--- config.mk ---
export PLATFORM = ihp-sg13g2
export DESIGN_NAME = dut_line_buffer
export DESIGN_NICKNAME = d
export VERILOG_FILES = /design/src/rtl/dut_image_pkg.sv /design/src/rtl/dut_line_ram.sv /design/src/rtl/dut_line_buffer.sv
export SDC_FILE = /design/constraint.sdc
export NUM_CORES = 1
export LEC_CHECK = 0
export ABC_CLOCK_PERIOD_IN_PS = 1880
export BUFFER_PORTS_ARGS = -buffer_cell sg13g2_buf_2
export CORE_ASPECT_RATIO = 1.1
export CORE_MARGIN = 18
export CORE_UTILIZATION = 57
export CTS_CLUSTER_SIZE = 6
export DETAILED_ROUTE_END_ITERATION = 10
export GPL_TIMING_DRIVEN = 0
export PLACE_DENSITY = 0.82
export SLEW_MARGIN = 0
export SYNTH_ARGS = -nofsm -noshare
export SYNTH_HDL_FRONTEND = slang
export SYNTH_SLANG_ARGS = --single-unit
--- constraint.sdc ---
create_clock -name clk -period 1.88 [get_ports clk]
set_input_delay 0.376 -clock clk [delete_from_list [all_inputs] [get_ports clk]]
set_output_delay 0.376 -clock clk [all_outputs]
set_load 0.05 [all_outputs]
--- src/rtl/dut_image_pkg.sv ---
// ---------------------------------------------------------------------------
// dut_image_pkg
// Shared image-pipeline types and default sizing for the line buffer and
// the line RAM.
//   pixel_t      : one pixel at the default width
//   win_col_t    : column index at the default line length
//   DATA_W_DEF   : default pixel width in bits
//   MAX_LINE_DEF : default maximum pixels per line
//   fill_inc()   : line-fill counter increment, saturating at 2
// ---------------------------------------------------------------------------
package dut_image_pkg;

    localparam int DATA_W_DEF   = 8;
    localparam int MAX_LINE_DEF = 64;
    localparam int ADDR_W_DEF   = $clog2(MAX_LINE_DEF);

    typedef logic [DATA_W_DEF-1:0] pixel_t;
    typedef logic [ADDR_W_DEF-1:0] win_col_t;

    function automatic logic [1:0] fill_inc(input logic [1:0] lf);
        return (lf == 2'd2) ? 2'd2 : lf + 2'd1;
    endfunction

endpackage

--- src/rtl/dut_line_ram.sv ---
// ---------------------------------------------------------------------------
// dut_line_ram
// Single-port synchronous line memory, read-before-write: a read and write
// to the same address in one cycle returns the old contents.
//   clk   : clock
//   rst   : synchronous active-high reset (read register only)
//   en    : access enable (read, and write when we=1)
//   we    : write enable
//   addr  : column address
//   wdata : write data
//   rdata : registered read data
// ---------------------------------------------------------------------------
module dut_line_ram
    import dut_image_pkg::*;
#(
    parameter int DATA_W = DATA_W_DEF,
    parameter int DEPTH  = MAX_LINE_DEF,
    parameter int ADDR_W = $clog2(DEPTH)
) (
    input  logic              clk,
    input  logic              rst,
    input  logic              en,
    input  logic              we,
    input  logic [ADDR_W-1:0] addr,
    input  logic [DATA_W-1:0] wdata,
    output logic [DATA_W-1:0] rdata
);

    logic [DATA_W-1:0] mem [DEPTH];

    // NOTE: the storage array has no reset so it maps onto RAM primitives;
    // only the read register below is reset.
    always_ff @(posedge clk) begin
        if (en && we) begin
            mem[addr] <= wdata;
        end
    end

    // NOTE: non-blocking assignment in both processes is what gives
    // read-before-write: the read samples mem before the write lands.
    always_ff @(posedge clk) begin
        if (rst) begin
            rdata <= '0;
        end else if (en) begin
            rdata <= mem[addr];
        end
    end

endmodule

--- src/rtl/dut_line_buffer.sv ---
// ---------------------------------------------------------------------------
// dut_line_buffer
// Two-line buffer: for each accepted pixel presents the registered vertical
// column (line n-2, line n-1, line n) at the same x, one cycle later.
// Optional macro DUT_LINE_BUFFER_EDGE_REPLICATE_EN: output from the first
// line, replicating missing rows from the nearest available row.
//   clk, rst      : clock, synchronous active-high reset
//   flush         : clear fill state (memory and err kept)
//   line_start    : first pixel of a line (qualified by pix_valid)
//   pix_valid     : input pixel qualifier
//   pix_data      : input pixel
//   win_top/mid/bot : column pixels from lines n-2 / n-1 / n
//   win_valid     : column valid (one pulse per pixel)
//   win_col       : x of the presented column
//   lines_filled  : completed lines stored, saturating at 2
//   err           : sticky overflow / line-length mismatch flag
// ---------------------------------------------------------------------------
module dut_line_buffer
    import dut_image_pkg::*;
#(
    parameter int DATA_W   = DATA_W_DEF,
    parameter int MAX_LINE = MAX_LINE_DEF,
    parameter int ADDR_W   = $clog2(MAX_LINE)
) (
    input  logic              clk,
    input  logic              rst,
    input  logic              flush,
    input  logic              line_start,
    input  logic              pix_valid,
    input  logic [DATA_W-1:0] pix_data,
    output logic [DATA_W-1:0] win_top,
    output logic [DATA_W-1:0] win_mid,
    output logic [DATA_W-1:0] win_bot,
    output logic              win_valid,
    output logic [ADDR_W-1:0] win_col,
    output logic [1:0]        lines_filled,
    output logic              err
);

    // Column counter is one bit wider than the address so it can hold
    // MAX_LINE, which marks a full line.
    localparam logic [ADDR_W:0] MAX_COL = (ADDR_W + 1)'(MAX_LINE);
    localparam logic [ADDR_W:0] COL_ONE = (ADDR_W + 1)'(1);

    logic [ADDR_W:0]   col_q;
    logic [ADDR_W:0]   line_len;
    logic              len_valid;
    logic              in_line;
    logic              sel;
    logic              sel_q;
    logic [DATA_W-1:0] bot_q;
    logic [DATA_W-1:0] rd_a;
    logic [DATA_W-1:0] rd_b;
    logic [DATA_W-1:0] top_rd;
    logic [DATA_W-1:0] mid_rd;

    logic              accept;
    logic              new_line;
    logic              overflow;
    logic              len_err;
    logic              sel_eff;
    logic [ADDR_W:0]   col_eff;
    logic [1:0]        lf_now;

    // NOTE: every always_comb output gets a default first so no path
    // leaves it unassigned (no latch).
    always_comb begin
        accept   = 1'b0;
        new_line = 1'b0;
        overflow = 1'b0;
        len_err  = 1'b0;
        if (pix_valid && !flush) begin
            if (line_start) begin
                accept   = 1'b1;
                new_line = in_line;
                len_err  = in_line && len_valid && (col_q != line_len);
            end else if (in_line) begin
                accept   = (col_q != MAX_COL);
                overflow = (col_q == MAX_COL);
            end
        end
        // Bank swap and fill count take effect for the line_start pixel itself.
        sel_eff = new_line ? ~sel : sel;
        col_eff = (pix_valid && line_start) ? '0 : col_q;
        lf_now  = new_line ? fill_inc(lines_filled) : lines_filled;
    end

    // Bank A is written when sel_eff=1 (it is mem[~sel]), bank B when 0.
    dut_line_ram #(.DATA_W(DATA_W), .DEPTH(MAX_LINE), .ADDR_W(ADDR_W)) u_ram_a (
        .clk   (clk),
        .rst   (rst),
        .en    (accept),
        .we    (sel_eff),
        .addr  (col_eff[ADDR_W-1:0]),
        .wdata (pix_data),
        .rdata (rd_a)
    );

    dut_line_ram #(.DATA_W(DATA_W), .DEPTH(MAX_LINE), .ADDR_W(ADDR_W)) u_ram_b (
        .clk   (clk),
        .rst   (rst),
        .en    (accept),
        .we    (~sel_eff),
        .addr  (col_eff[ADDR_W-1:0]),
        .wdata (pix_data),
        .rdata (rd_b)
    );

    assign top_rd = sel_q ? rd_a : rd_b;
    assign mid_rd = sel_q ? rd_b : rd_a;

    always_ff @(posedge clk) begin
        if (rst) begin
            col_q        <= '0;
            line_len     <= '0;
            len_valid    <= 1'b0;
            in_line      <= 1'b0;
            sel          <= 1'b0;
            lines_filled <= 2'd0;
            err          <= 1'b0;
        end else begin
            if (flush) begin
                lines_filled <= 2'd0;
                in_line      <= 1'b0;
                len_valid    <= 1'b0;
            end else if (accept) begin
                in_line      <= 1'b1;
                col_q        <= col_eff + COL_ONE;
                sel          <= sel_eff;
                lines_filled <= lf_now;
                if (new_line && !len_valid) begin
                    line_len  <= col_q;
                    len_valid <= 1'b1;
                end
            end
            if (overflow || len_err) begin
                err <= 1'b1;
            end
        end
    end

`ifdef DUT_LINE_BUFFER_EDGE_REPLICATE_EN
    logic [1:0] rep_q;

    always_ff @(posedge clk) begin
        if (rst) begin
            win_valid <= 1'b0;
            win_col   <= '0;
            bot_q     <= '0;
            sel_q     <= 1'b0;
            rep_q     <= 2'd0;
        end else begin
            win_valid <= accept;
            if (accept) begin
                win_col <= col_eff[ADDR_W-1:0];
                bot_q   <= pix_data;
                sel_q   <= sel_eff;
                rep_q   <= lf_now;
            end
        end
    end

    // Rows not yet stored are replaced by the nearest row that is.
    always_comb begin
        win_bot = bot_q;
        win_mid = (rep_q == 2'd0) ? bot_q : mid_rd;
        win_top = (rep_q == 2'd2) ? top_rd : win_mid;
    end
`else
    always_ff @(posedge clk) begin
        if (rst) begin
            win_valid <= 1'b0;
            win_col   <= '0;
            bot_q     <= '0;
            sel_q     <= 1'b0;
        end else begin
            win_valid <= accept && (lf_now == 2'd2);
            if (accept) begin
                win_col <= col_eff[ADDR_W-1:0];
                bot_q   <= pix_data;
                sel_q   <= sel_eff;
            end
        end
    end

    always_comb begin
        win_top = top_rd;
        win_mid = mid_rd;
        win_bot = bot_q;
    end
`endif

endmodule

After elaboration in Yosys (flattened, before gate mapping):

Memories as Yosys holds them, arrays and structs flattened. A register that Yosys moved wholly into a read port is not among the register bits.
Cells that the tools add are included.

* word-level logic and storage cells: 58
* memories kept: 2
* flip-flop bits (word level): 36
* input port bits: 13
* output and inout bits: 34
* memory bits (writable): 1024

* bitwise logic cells: 3
* equality and inequality tests: 5
* add/subtract/negate cells: 2
* reductions and logical operators: 15
* muxes and demuxes: 20

Memories
* u_ram_a.mem: depth 64, width 8, read ports 1, clocked after Yosys merged registers in 1, write ports 1, RTL line dut_line_ram.sv:29 `logic [DATA_W-1:0] mem [DEPTH];`
* u_ram_b.mem: depth 64, width 8, read ports 1, clocked after Yosys merged registers in 1, write ports 1, RTL line dut_line_ram.sv:29

Operators by type and width (number)
* 8-bit 2-to-1 mux: 2
* 1-bit 2-to-1 mux: 15
* 1-bit logical AND: 8
* 7-bit by 1-bit adder with 7-bit output, second input constant: 1
* 7-bit equality test, second input constant: 1
* 7-bit 2-to-1 mux: 1
* 7-bit != test: 1
* 7-bit != test, second input constant: 1
* 2-bit equality test, second input constant: 2
* 2-bit 2-to-1 mux: 2
* 2-bit AND reduction: 2
* 1-bit inverter: 3
* 3-bit AND reduction: 1
* 2-bit by 1-bit adder with 2-bit output, second input constant: 1
* 1-bit zero test: 2
* 2-bit OR reduction: 1
* 1-bit logical OR: 1

Depth between registers and ports, before layout:

Gate-level depths: netlist of the first run.

* depth after elaboration: 8
* mapped depth: 14
* mapped depth without buffers: 7

Modules after synthesis:

A second synthesis of the first run with hierarchy kept.

* cell total of the unflattened synthesis: 3980
* area total of the unflattened synthesis: 95669.5 µm²

By module, submodules not included
* dut_line_ram: times used 2, sequential area each 25474.2 µm², area each 45894.3 µm², cells each 1873
* dut_line_buffer: times used 1, sequential area each 1714.6 µm², area each 3881.0 µm², cells each 234

Worst setup path after synthesis of the first run:

Ideal clock, no wire load.

* kind: input -> register
* start point: in line_start
* end point: reg u_ram_b.rdata[0] (read register of u_ram_b.mem)
* cell stages on the path: 13
* buffers on the path: 6
* library setup time: 0.132 ns
* required time: 1.748 ns
* path slack: 0.231 ns
* arrival time: 1.517 ns
* cells stage by stage: buf_16 > and2_1 > buf_1 > buf_8 > or2_1 > buf_2 > buf_8 > buf_4 > a22oi_1 > nand4_1 > a22oi_1 > and4_1 > a221oi_1

* word-level cells in the longest chain between the ends: 2
* elaborated cells between the ends (all ways): 4
* those cells by class: 3 x mux; 1 x reduce/logical

RTL lines
* from (decl): RTL line dut_line_buffer.sv:28 `input logic line_start,`
* 1-bit 2-to-1 mux / 1-bit logical AND (equally long branches): RTL line dut_line_buffer.sv:73, dut_line_buffer.sv:84
* 1-bit 2-to-1 mux / 7-bit 2-to-1 mux (equally long branches): RTL line dut_line_buffer.sv:72, dut_line_buffer.sv:84
* to (decl): RTL line dut_line_ram.sv:26 `output logic [DATA_W-1:0] rdata`

Parallel ways exist; a longest one is shown, timed or not.
A chain may end at the register's enable or synchronous reset.

Worst setup path after layout of the first run:

* start point: reg col_q[2]
* end point: reg u_ram_b.rdata[6] (read register of u_ram_b.mem)

* word-level cells in the longest chain between the ends: 4
* elaborated cells between the ends (all ways): 5
* those cells by class: 1 x eq/ne; 4 x mux

RTL lines
* from (decl): RTL line dut_line_buffer.sv:45 `logic [ADDR_W:0] col_q;`
* from (signal assigned): RTL line dut_line_buffer.sv:128 `col_q <= col_eff + COL_ONE;`
* 7-bit != test: RTL line dut_line_buffer.sv:78 `accept = (col_q != MAX_COL);`
* 1-bit 2-to-1 mux: RTL line dut_line_buffer.sv:77 `end else if (in_line) begin`
* 1-bit 2-to-1 mux: RTL line dut_line_buffer.sv:73 `if (line_start) begin`
* 1-bit 2-to-1 mux: RTL line dut_line_buffer.sv:72 `if (pix_valid && !flush) begin`

Parallel ways exist; a longest one is shown, timed or not.

==> results of run 1 <==
## timing repair
action,CTS,global route
resized for setup,695,155
setup endpoints to repair,1038,951
pin swaps,109,98
hold buffers,0,0
setup buffers,86,78
## cell usage after synthesis
library cell	number
a21o_1	15
a21oi_1	119
a21oi_2	1
a221oi_1	65
a22oi_1	228
and2_1	56
and3_1	13
and4_1	14
buf_1	174
buf_16	5
buf_2	79
buf_4	126
buf_8	91
dfrbpq_1	1075
inv_1	21
mux2_1	1207
mux4_1	36
nand2_1	224
nand2_2	69
nand2b_1	14
nand3_1	74
nand3b_1	4
nand4_1	22
nor2_1	108
nor2_2	11
nor2b_1	8
nor2b_2	1
nor3_1	16
nor3_2	2
nor4_1	9
nor4_2	2
o21ai_1	106
or2_1	8
or3_1	1
tiehi	1
xnor2_1	5
xor2_1	5
## registers in the layout, summed over array words and instances (netlist names), 2 cells and up
signal and flops:
col_q 7, u_ram_a.rdata 8, lines_filled 2, win_col 6
u_ram_b.mem 512, line_len 7, u_ram_b.rdata 8, u_ram_a.mem 512
win_bot 8
## routing by layer
layer   up-vias  track usage
Metal5        -      0.02879
Metal4      799      0.09027
Metal3     4780       0.3229
Metal2    20500       0.4167
Metal1    17800            -
## stage by stage
stage          setup TNS, ps  setup WS (ps)  hold slack [ps]  power (mW)  instance area [um2]
6_report              -99420         -423.7            125.6       61.25               122800
4_1_cts                -2403         -196.0            44.67       60.28               120900
3_5_place_dp         -408260          -2763            279.1       33.47               103900
2_1_floorplan              0          230.9            287.6       32.50               101600
3_3_place_gp          -58490          -1112            278.5       33.24               101900
5_1_grt              -123560         -353.0            46.32       61.76               122800
## worst min-delay path by stage
stage               cells past startpoint   startpoint     endpoint  slack [ps]
finish                                  2        flush    len_valid         130
global route                            2        flush      in_line          50
CTS                                     2        flush      in_line          40
detailed placement                      2          err          err         280
global placement                        2          err          err         280
floorplan                               2  line_len[1]  line_len[1]         290
## power breakdown
group          internal [mW]  total [mW]  switching (mW)
logic                   1.07        2.89            1.83
registers               31.2        31.3          0.0733
clock network           18.6        27.1            8.47
total                   50.9        61.3            10.4
## cell families after synthesis
family | after synthesis | share of synthesized area
buffers and inverters | 496 | 0.06713
multiplexers | 1243 | 0.2481
flip-flops | 1075 | 0.5616
other | 1 | 0.00007739
AND/OR/NAND/NOR | 656 | 0.06116
XOR/XNOR | 10 | 0.001548
AO/OA/AOI/OAI | 534 | 0.06039
## layout make-up
type | count | area [um2] | share of cell area
clock buffers | 241 | 10930 | 0.08901
tie cells | 1075 | 7802 | 0.06353
repair buffers | 466 | 7744 | 0.06305
multi-input cells | 2443 | 35260 | 0.2871
inverters | 21 | 130.6 | 0.001064
plain buffers | 466 | 8257 | 0.06723
flip-flops and latches | 1075 | 52670 | 0.4289
clock inverters | 2 | 16.33 | 0.0001330
==> impl_results.md, run 1 <==
* Metal3 wire len at 138400 um
* Pre-antenna DRT Iters at 5
* Synth unique cells at 37
* Die area at 195100 um2
* GRT Util Overall at 0.2114
* Io pins at 47
* Synthesized area per cell at 23.36 um2
* CTS tree: done
* Top cell family by delay on the critical path: buffers and inverters
* Clock transition at path regs at 30 ps
* Register area share after synthesis at 0.5616
* Clock Sinks at 1075
* Crit-path max FO at 8
* Fin. Hold Viols at 0
* CP endpoint kind: flop
* Detail Placement HPWL at 232600 um
* Share of layout cells above drive strength 1 at 0.1727
* Synthesized cell area at 93790 um2
* Via density per instance at 7.580
* Final net count at 5790
* Worst Tran Pin Value at 631.0 ps
* Largest net degree at the start of global routing at 17
* Via Count at 43880
* CTS Buf Count at 229
* Worst Hold Class: primary input to flop
* Layout area overhead at 30.95%
* Setup violations, final at 1044
* Row count at 112
* CP peak stage delay at 240 ps
* R2R Path End: u_ram_b.rdata[6]
* Top-area cell type share of the netlist area at 0.5616
* Final std cells w/o fill at 5789
* Overflow after GRT at 0
* Bufs and invs on worst path at 6
* Vert. Die Dim at 461.4 um
* Tap Count at 0
* Vias in the first global route at 40190
* Most frequent cells in the layout: 1202 x mux2_1, 1075 x tiehi, 1071 x dfrbpq_1, 363 x buf_1, 352 x buf_16
* # fillers at 5552
* RSZ-0062 raised after global routing: yes
* Antenna diodes at 0
* Slew HR at 0.7483
* Failing checks: fanout limit, setup timing
* Worst setup path class: flop to flop
* Core area at 163600 um2
* Worst-Skew Late Latency at 430 ps
* Worst reg2reg startpoint: col_q[2]
* F_max at 434.1 MHz
* Detailed-route wire length at 341200 um
* Register-to-register setup slack at -420 ps
* Slowest CP cell: a221oi_1
* Worst-path cell chain: buf_8 > buf_16 > nand2_2 > nor2_1 > buf_4 > buf_8 > buf_2 > buf_4 > a22oi_1 > nand2_1 > o21ai_1 > and4_1 > a221oi_1
* Synth area leaders: dfrbpq_1 56%, mux2_1 23%, a22oi_1 2.6%
* Starting Density at 0.5733
* Drt initial violations at 6456
* Final Cycle Share at 1.225
* Metal4 WL post-DR at 63660 um
* YS warnings at 1
* Critical Path Source Type: flop
* DR top layer: Metal5
* #FFs+latches synth at 1075
* Pwr/cell area at 498.7 nW/um2
* Global-route wire length before repair at 427700 um
* Placed cells at 5393
* Critical path depth at 13
* Status: finished with violations
* Final Slew Violations at 0
* Number of H-tree levels at 5
* Max-fanout violation count at 1
* CP arrival at 2540 ps
* Most common cell after layout, fill and taps aside: mux2_1
* Worst setup path startpoint: col_q[2]
* Metal2 wire length at 125200 um
* Max clock buf depth at 4
* Pleak at 3840 nW
* Worst endpoint required time at 2120 ps
* Worst Setup Slack, final at -423.7 ps
* Final core utilization at 0.7508
* Peak supply drop at 0.01045 V
* CP Capture Point: u_ram_b.rdata[6]
* Worst clock skew at 17.30 ps
* Initial antenna violation count at 2
* Post-synthesis cell count at 4015
* Period minus WS final at 2304 ps
* Leading area contributor after synthesis: dfrbpq_1
* Max-cap viol count at 0
* Routed Antenna Nets at 0
* WL per Instance at 58.95 um
* Die Wd at 422.8 um
* Final RePlAce weighted congestion at 0.6129
* Residual DRC at 0
* FF-to-FF path depth at 13
* Port bufs at 34
* Clk root buf: buf_16
No activity file was read; power rests on OpenSTA's default activity.
==> run 2: changes to the inputs <==
--- a/config.mk
+++ b/config.mk
@@ -6,14 +6,16 @@
 export NUM_CORES = 1
 export LEC_CHECK = 0
 export ABC_CLOCK_PERIOD_IN_PS = 1880
-export BUFFER_PORTS_ARGS = -buffer_cell sg13g2_buf_2
+export CELL_PAD_IN_SITES_DETAIL_PLACEMENT = 0
+export CELL_PAD_IN_SITES_GLOBAL_PLACEMENT = 1
 export CORE_ASPECT_RATIO = 1.1
 export CORE_MARGIN = 18
-export CORE_UTILIZATION = 57
+export CORE_UTILIZATION = 54
 export CTS_CLUSTER_SIZE = 6
 export DETAILED_ROUTE_END_ITERATION = 10
+export DONT_BUFFER_PORTS = 1
 export GPL_TIMING_DRIVEN = 0
-export PLACE_DENSITY = 0.82
+export PLACE_DENSITY = 0.88
 export SLEW_MARGIN = 0
 export SYNTH_ARGS = -nofsm -noshare
 export SYNTH_HDL_FRONTEND = slang
==> run 2 against run 1 <==
  * The flow still finishes with violations (fanout limit, setup timing)
  * Clock skew fell by 7.1 ps
  * Sequential power about the same
  * First-iteration DRC count fell by 21%
  * Core utilization shrank 4.6 points
  * Clock-buffer cell count is the same
  * Sequential share of layout area grew 0.41 points
  * Die area is 5.1% higher
  * Hold slack worse by 4.5 ps
  * Critical path type is now primary input to flop
  * Largest cell class unchanged
  * Highest routed layer unchanged
==> impl_results.md, run 2 (same netlist as run 1, synthesis figures left out) <==
* Status: finished with violations (unchanged)
* Failing checks: fanout limit, setup timing (unchanged)
* GRT Util Overall at 0.1998 (was 0.2114)
* Max-fanout violation count at 3 (was 1)
* Worst setup path class: primary input to flop (was flop to flop)
* Critical Path Source Type: primary input (was flop)
* Max-cap viol count at 0 (unchanged)
* Setup violations, final at 1056 (was 1044)
* Register-to-register setup slack at -450 ps (was -420 ps)
* Clk root buf: buf_16 (unchanged)
* Most common cell after layout, fill and taps aside: mux2_1 (unchanged)
* Crit-path max FO at 8 (unchanged)
* Worst Tran Pin Value at 839.6 ps (was 631.0 ps)
* Dpl ws at -3008 ps (was -2763 ps)
* Tap Count at 0 (unchanged)
* CP Capture Point: u_ram_a.rdata[7] (was u_ram_b.rdata[6])
* Worst-path cell chain: buf_8 > nand2_2 > buf_2 > buf_2 > buf_2 > buf_2 > nand3_1 > buf_1 > a221oi_1 > a221oi_1 > a21o_1 > a21oi_1 (was buf_8 > buf_16 > nand2_2 > nor2_1 > buf_4 > buf_8 > buf_2 > buf_4 > a22oi_1 > nand2_1 > o21ai_1 > and4_1 > a221oi_1)
* Number of H-tree levels at 5 (unchanged)
* Die Wd at 433.4 um (was 422.8 um)
* CP arrival at 2650 ps (was 2540 ps)
* Worst Setup Slack, final at -484.7 ps (was -423.7 ps)
* CTS tree: done (unchanged)
* Register area at 52670 um2 (about the same)
* Detailed-route wire length at 327600 um (was 341200 um)
* Largest net degree at the start of global routing at 17 (unchanged)
* Peak supply drop at 0.03501 V (was 0.01045 V)
* Worst endpoint required time at 2170 ps (was 2120 ps)
* Worst Hold Class: primary input to flop (unchanged)
* Worst clock skew at 10.24 ps (was 17.30 ps)
* Drt initial violations at 5081 (was 6456)
* Final Cycle Share at 1.258 (was 1.225)
* Port bufs at 0 (was 34)
* Pre-antenna DRT Iters at 7 (was 5)
* Final net count at 5725 (was 5790)
* Leading registers by flop count: u_ram_a.mem x512, u_ram_b.mem x512 (unchanged)
* Fin. Hold Viols at 0 (unchanged)
* # fillers at 6846 (was 5552)
* CP endpoint kind: flop (unchanged)
* Vias in the first global route at 38130 (was 40190)
* Residual DRC at 0 (unchanged)
* Clock transition at path regs at 20 ps (was 30 ps)
* Core area at 172600 um2 (was 163600 um2)
* Multi-input logic area at 35380 um2 (was 35260 um2)
* RSZ-0062 raised after global routing: yes (unchanged)
* Detail Placement HPWL at 241900 um (was 232600 um)
* Starting Density at 0.5435 (was 0.5733)
* Layout area overhead at 29.70% (was 30.95%)
* Clock Sinks at 1075 (unchanged)
* FF-to-FF path depth at 10 (was 13)
* Metal2 wire length at 125600 um (was 125200 um)
* Overflow after GRT at 0 (unchanged)
* Final Slew Violations at 0 (unchanged)
* Pleak at 4338 nW (was 3840 nW)
* Io pins at 47 (unchanged)
* F_max at 422.9 MHz (was 434.1 MHz)
* Final RePlAce weighted congestion at 0.5933 (was 0.6129)
* Slew HR at 0.6651 (was 0.7483)
* Hold WS at 121.1 ps (was 125.6 ps)
* Global-route wire length before repair at 418500 um (was 427700 um)
* Initial antenna violation count at 5 (was 2)
* Worst setup path startpoint: pix_valid (was col_q[2])
* Metal4 WL post-DR at 48480 um (was 63660 um)
* Max clock buf depth at 4 (unchanged)
* Routed Antenna Nets at 0 (unchanged)
* Pwr/cell area at 500.6 nW/um2 (was 498.7 nW/um2)
* Share of layout cells above drive strength 1 at 0.1700 (was 0.1727)
* Die area at 205000 um2 (was 195100 um2)
* WL per Instance at 57.18 um (was 58.95 um)
* Most frequent cells in the layout: 1202 x mux2_1, 1075 x tiehi, 1072 x dfrbpq_1, 362 x buf_1, 336 x buf_16 (was 1202 x mux2_1, 1075 x tiehi, 1071 x dfrbpq_1, 363 x buf_1, 352 x buf_16)
* Vert. Die Dim at 473.1 um (was 461.4 um)
* Row count at 115 (was 112)
* Via Count at 41080 (was 43880)
* Tot Pwr at 60.89 mW (was 61.25 mW)
* CTS Buf Count at 229 (unchanged)
* Worst reg2reg startpoint: col_q[4] (was col_q[2])
* Hold Buf Count CTS at 0 (unchanged)
* R2R Path End: u_ram_a.rdata[7] (was u_ram_b.rdata[6])
* Period minus WS final at 2365 ps (was 2304 ps)
* Slowest CP cell: buf_1 (was a221oi_1)
* Metal3 wire len at 145200 um (was 138400 um)
* Worst-Skew Late Latency at 430 ps (about the same)
* Most common cell on crit path: buf_2
* Via density per instance at 7.169 (was 7.580)
* CP peak stage delay at 340 ps (was 240 ps)
run 2: cell count changes in the layout (fill, tap and decap cells not counted), moves of 4 or more:
cell       before  now
and4_1         12    8
and4_2          2    6
antennanp       0    6
buf_16        352  336
buf_2          94   72
buf_4         122   97
nand2_1       210  201
nand2_2        83   92
nor2_1         78   49
nor2_2         41   70
run 2: worst min path at each step:
stage                      startpoint               to  slack, ps  cells past startpoint
after floorplan           line_len[1]      line_len[1]        290                      2
after global placement    line_len[5]      line_len[5]        300                      2
after CTS                       flush  lines_filled[0]         40                      2
after detailed placement  line_len[5]      line_len[5]        300                      2
after global routing            flush  lines_filled[0]         40                      2
final                           flush  lines_filled[0]        120                      2
run 2: metrics by stage:
| step | instance area, um2 | setup TNS (ps) | instances | util |
|---|---|---|---|---|
| 2_1_floorplan | 101600 | 0 | 5089 | - |
| 3_3_place_gp | 101600 | -103250 | 5089 | 0.5887 |
| 3_5_place_dp | 103500 | -421700 | 5359 | 0.6001 |
| 4_1_cts | 118300 | -5363 | 5645 | 0.6855 |
| 5_1_grt | 121600 | -220450 | 5729 | 0.7049 |
| 6_report | 121600 | -165880 | 5730 | 0.7049 |
run 2: routing by layer:
layer   part of all wire  GRT usage
Metal2              0.38     0.4143
Metal3              0.44     0.3262
Metal4              0.15    0.05993
Metal5             0.025    0.01196
run 2: what timing repair did:
| action | in CTS | in global routing |
|---|---|---|
| pin swaps | 75 | 105 |
| setup endpoints to repair | 1022 | 843 |
| endpoints found under the hold margin | 0 | 0 |
| setup buffers | 45 | 92 |
| resized for setup | 539 | 295 |
run 2: critical path, delay by kind of cell:
family	cells	cell delay, ps
compound gates	4	770
buf+inv	6	1190
simple gates	2	300
run 2: cell type report:
cell class,count,share of cell area
flip-flops and latches,1075,0.4330
multi-input cells,2443,0.2909
clock buffers,241,0.08987
plain buffers,467,0.06676
tie cells,1075,0.06414
repair buffers,400,0.05393
inverters,21,0.001044
diodes,6,0.0002685
clock inverters,2,0.0001342
run 2: power breakdown:
group	switching (mW)	total, mW	internal, mW
Combinational	1.76	2.72	0.959
Clock	8.29	26.9	18.6
Sequential	0.0755	31.3	31.2
==> run 3: changes to the inputs <==
--- a/config.mk
+++ b/config.mk
@@ -5,17 +5,18 @@
 export SDC_FILE = /design/constraint.sdc
 export NUM_CORES = 1
 export LEC_CHECK = 0
-export ABC_CLOCK_PERIOD_IN_PS = 1880
+export ABC_AREA = 1
+export ABC_CLOCK_PERIOD_IN_PS = 2900
 export CELL_PAD_IN_SITES_DETAIL_PLACEMENT = 0
 export CELL_PAD_IN_SITES_GLOBAL_PLACEMENT = 1
 export CORE_ASPECT_RATIO = 1.1
 export CORE_MARGIN = 18
-export CORE_UTILIZATION = 54
+export CORE_UTILIZATION = 55
 export CTS_CLUSTER_SIZE = 6
 export DETAILED_ROUTE_END_ITERATION = 10
 export DONT_BUFFER_PORTS = 1
 export GPL_TIMING_DRIVEN = 0
-export PLACE_DENSITY = 0.88
+export PLACE_DENSITY = 0.94
 export SLEW_MARGIN = 0
 export SYNTH_ARGS = -nofsm -noshare
 export SYNTH_HDL_FRONTEND = slang
==> constraint.sdc (replaced) <==
create_clock -name clk -period 2.9 [get_ports clk]
set_input_delay 0.58 -clock clk [delete_from_list [all_inputs] [get_ports clk]]
set_output_delay 0.58 -clock clk [all_outputs]
set_load 0.05 [all_outputs]
==> run 3 against run 2 <==
  * The flow still finishes with violations (fanout limit, setup timing)
  * Sequential share of layout area is 0.066 points lower
  * Design area up 0.14%
  * Clock-buffer cell count is the same
  * Clock power is 35% lower
  * Combinational power down 23%
  * Sequential power shrank 34%
  * Clock skew shrank 3.1 ps
  * Core utilization shrank 2.3 points
  * First-iteration DRC count grew 58%
  * Non-clock buffer count grew 146
  * Synthesized area rose by 5.4%
  * Flip-flop and latch count did not move
  * Highest routed layer unchanged
==> impl_results.md, run 3 <==
* Die area at 211700 um2 (was 205000 um2)
* Fin. Hold Viols at 0 (unchanged)
* CP endpoint kind: flop (unchanged)
* Most frequent cell after synthesis: nand2_1 (was mux2_1)
* Share of layout cells above drive strength 1 at 0.1181 (was 0.1700)
* Detailed-route wire length at 378100 um (was 327600 um)
* Failing checks: fanout limit, setup timing (unchanged)
* Starting Density at 0.5539 (was 0.5435)
* Number of H-tree levels at 5 (unchanged)
* Pre-antenna DRT Iters at 5 (was 7)
* Worst setup path class: primary input to flop (unchanged)
* Synth unique cells at 30 (was 37)
* Multi-input logic area at 34680 um2 (was 35380 um2)
* CTS tree: done (unchanged)
* Worst Setup Slack, final at -244.1 ps (was -484.7 ps)
* R2R Path End: u_ram_b.rdata[6] (was u_ram_a.rdata[7])
* Max-fanout violation count at 1 (was 3)
* Overflow after GRT at 0 (unchanged)
* CTS Buf Count at 229 (unchanged)
* Register-to-register setup slack at -110 ps (was -450 ps)
* Critical path depth at 17 (was 12)
* GRT Util Overall at 0.2248 (was 0.1998)
* Synthesized area per cell at 16.41 um2 (was 23.36 um2)
* Bufs and invs on worst path at 9 (was 6)
* Max clock buf depth at 4 (unchanged)
* FF-to-FF path depth at 14 (was 10)
* Hold WS at 283.3 ps (was 121.1 ps)
* Synthesized cell area at 98890 um2 (was 93790 um2)
* Worst Hold Class: flop to flop (was primary input to flop)
* Final Cycle Share at 1.084
* Mux share of post-synthesis cell area at 0 (was 0.2481)
* CP peak stage delay at 380 ps (was 340 ps)
* Most frequent cells after synthesis: 1815 x nand2_1, 1241 x o21ai_1, 1075 x dfrbpq_1 (was 1207 x mux2_1, 1075 x dfrbpq_1, 228 x a22oi_1)
* Post-synthesis cell count at 6025 (was 4015)
* Via Count at 53970 (was 41080)
* Crit-path max FO at 8 (unchanged)
* Slew HR at 0.6504 (was 0.6651)
* Drt initial violations at 8040 (was 5081)
* Pleak at 4430 nW (was 4338 nW)
* Leading registers by flop count: u_ram_a.mem x512, u_ram_b.mem x512 (unchanged)
* Layout area overhead at 23.18% (was 29.70%)
* Global-route wire length before repair at 492800 um (was 418500 um)
* Main synth FF type: dfrbpq_1 (unchanged)
* #FFs+latches synth at 1075 (unchanged)
* Tap Count at 0 (unchanged)
* Slowest CP cell: nand3_1 (was buf_1)
* Leading area contributor after synthesis: dfrbpq_1 (unchanged)
* Final net count at 7763 (was 5725)
* Worst setup path startpoint: line_start (was pix_valid)
* Core area at 178500 um2 (was 172600 um2)
* Worst endpoint required time at 3210 ps (was 2170 ps)
* Clk root buf: buf_16 (unchanged)
* Detail Placement HPWL at 292400 um (was 241900 um)
* WL per Instance at 48.71 um (was 57.18 um)
* Compound-Gate Fraction of Synth Area at 0.1421 (was 0.06039)
* Max-cap viol count at 0 (unchanged)
* Largest family of logic cells by synthesized area: simple AND/OR/NAND/NOR gates (was multiplexers)
* Status: finished with violations (unchanged)
* Worst-path cell chain: buf_8 > nand2_2 > buf_8 > buf_4 > nand2_1 > buf_4 > buf_1 > buf_2 > buf_2 > buf_2 > buf_2 > o21ai_1 > nand4_1 > nand2_1 > nand3_1 > nor2_2 > nor2_1 (was buf_8 > nand2_2 > buf_2 > buf_2 > buf_2 > buf_2 > nand3_1 > buf_1 > a221oi_1 > a221oi_1 > a21o_1 > a21oi_1)
* Worst clock skew at 7.154 ps (was 10.24 ps)
* CP Capture Point: u_ram_b.rdata[6] (was u_ram_a.rdata[7])
* Most common cell on crit path: buf_2 (unchanged)
* Vias in the first global route at 47430 (was 38130)
* # fillers at 8360 (was 6846)
* Routed Antenna Nets at 0 (unchanged)
* Via density per instance at 6.952 (was 7.169)
* Top-area cell type share of the netlist area at 0.5325 (was 0.5616)
* Synth area leaders: dfrbpq_1 53%, nand2_1 13%, o21ai_1 11% (was dfrbpq_1 56%, mux2_1 23%, a22oi_1 2.6%)
* Clock transition at path regs at 20 ps (about the same)
* Critical Path Source Type: primary input (unchanged)
* CP arrival at 3450 ps (was 2650 ps)
* Area share of and/or/nand/nor cells after synthesis at 0.2063 (was 0.06116)
* Final Slew Violations at 0 (unchanged)
* XOR/XNOR Fraction of Synth Area at 0.0008807 (was 0.001548)
* Pwr/cell area at 330.0 nW/um2 (was 500.6 nW/um2)
* Final RePlAce weighted congestion at 0.6170 (was 0.5933)
* Top cell family by delay on the critical path: buffers and inverters (unchanged)
* Row count at 117 (was 115)
* Most common cell after layout, fill and taps aside: nand2_1 (was mux2_1)
* Initial antenna violation count at 4 (was 5)
* Peak supply drop at 0.01145 V (was 0.03501 V)
* Vert. Die Dim at 480.7 um (was 473.1 um)
* Period minus WS final at 3144 ps
* RSZ-0062 raised after global routing: yes (unchanged)
* Worst-Skew Late Latency at 430 ps (about the same)
* Port bufs at 0 (unchanged)
* Register area share after synthesis at 0.5325 (was 0.5616)
* Residual DRC at 0 (unchanged)
* Register area at 52660 um2 (was 52670 um2)
* Fin Setup TNS at -1868 ps (was -165880 ps)
* Setup violations, final at 41 (was 1056)
* Worst Tran Pin Value at 876.7 ps (was 839.6 ps)
* Io pins at 47 (unchanged)
* Clock Sinks at 1075 (unchanged)
* Most frequent cells in the layout: 1813 x nand2_1, 1241 x o21ai_1, 1075 x dfrbpq_1, 1075 x tiehi, 466 x buf_1 (was 1202 x mux2_1, 1075 x tiehi, 1072 x dfrbpq_1, 362 x buf_1, 336 x buf_16)
* F_max at 318.1 MHz
* Largest net degree at the start of global routing at 17 (unchanged)
* Die Wd at 440.3 um (was 433.4 um)
* Worst reg2reg startpoint: col_q[2] (was col_q[4])
* YS warnings at 1 (unchanged)
-- run 3: kinds of logic (layout without fill, tap and decap cells) --
kind of cell,Yosys count,count (layout)
flops,1075,1075
compound gates,1521,1521
buf+inv,778,1441
other cells,1,1076
simple gates,2644,2644
xor+xnor,6,6
-- run 3: worst min path at each step --
stage	start	endpoint	cells after the start
floorplan	u_ram_b.mem[44][6]	u_ram_b.mem[44][6]	2
global placement	u_ram_a.mem[45][7]	u_ram_a.mem[45][7]	2
detailed placement	u_ram_a.mem[14][7]	u_ram_a.mem[14][7]	2
CTS	rst	col_q[0]	2
global route	rst	col_q[0]	2
finish	u_ram_a.mem[25][5]	u_ram_a.mem[25][5]	2
-- run 3: report_power, final --
group / total, mW / switching [mW] / internal [mW]
Combinational: 2.10 / 1.65 / 0.448
Sequential: 20.6 / 0.118 / 20.5
Clock: 17.5 / 5.46 / 12.1
-- run 3: routing by layer --
metal	vias to the layer above	track usage	routed length (um)
Metal1	22910	-	-
Metal2	25430	0.4875	141400
Metal3	5132	0.3512	160700
Metal4	491	0.07169	67090
Metal5	-	0.008881	8934
-- run 3: layout make-up --
type                       instances  area share
buffer                           593     0.08910
multi-input combinational       4171      0.2847
antenna                            1  0.00004468
timing repair buffer             420     0.03128
clock buffer                     241     0.08974
clock inverter                     2   0.0001340
tie                             1075     0.06405
sequential                      1075      0.4323
inverter                         185    0.008654
-- run 3: timing repair --
action,CTS,global route
gates cloned,0,0
hold buffers,0,0
pin swaps,11,16
setup buffers,1,1
endpoints found under the setup margin,478,153
gates resized for setup,182,85
-- run 3: stage by stage --
step,util,setup slack (ps),instances,area (um2),power [mW]
2_1_floorplan,-,957.8,7099,106700,21.54
6_report,0.6823,-244.1,7763,121800,40.20
5_1_grt,0.6823,-57.55,7762,121800,40.54
3_3_place_gp,0.5976,-520.9,7099,106700,22.34
4_1_cts,0.6795,-75.28,7759,121300,39.73
3_5_place_dp,0.6145,-1744,7515,109700,22.58
-- run 3: worst register-to-register path: cells and delay by family (launching register included) --
| kind | cells | stage delay (ps) |
|---|---|---|
| flops | 1 | 170 |
| simple gates | 6 | 1180 |
| buf+inv | 7 | 1400 |
| compound gates | 1 | 150 |
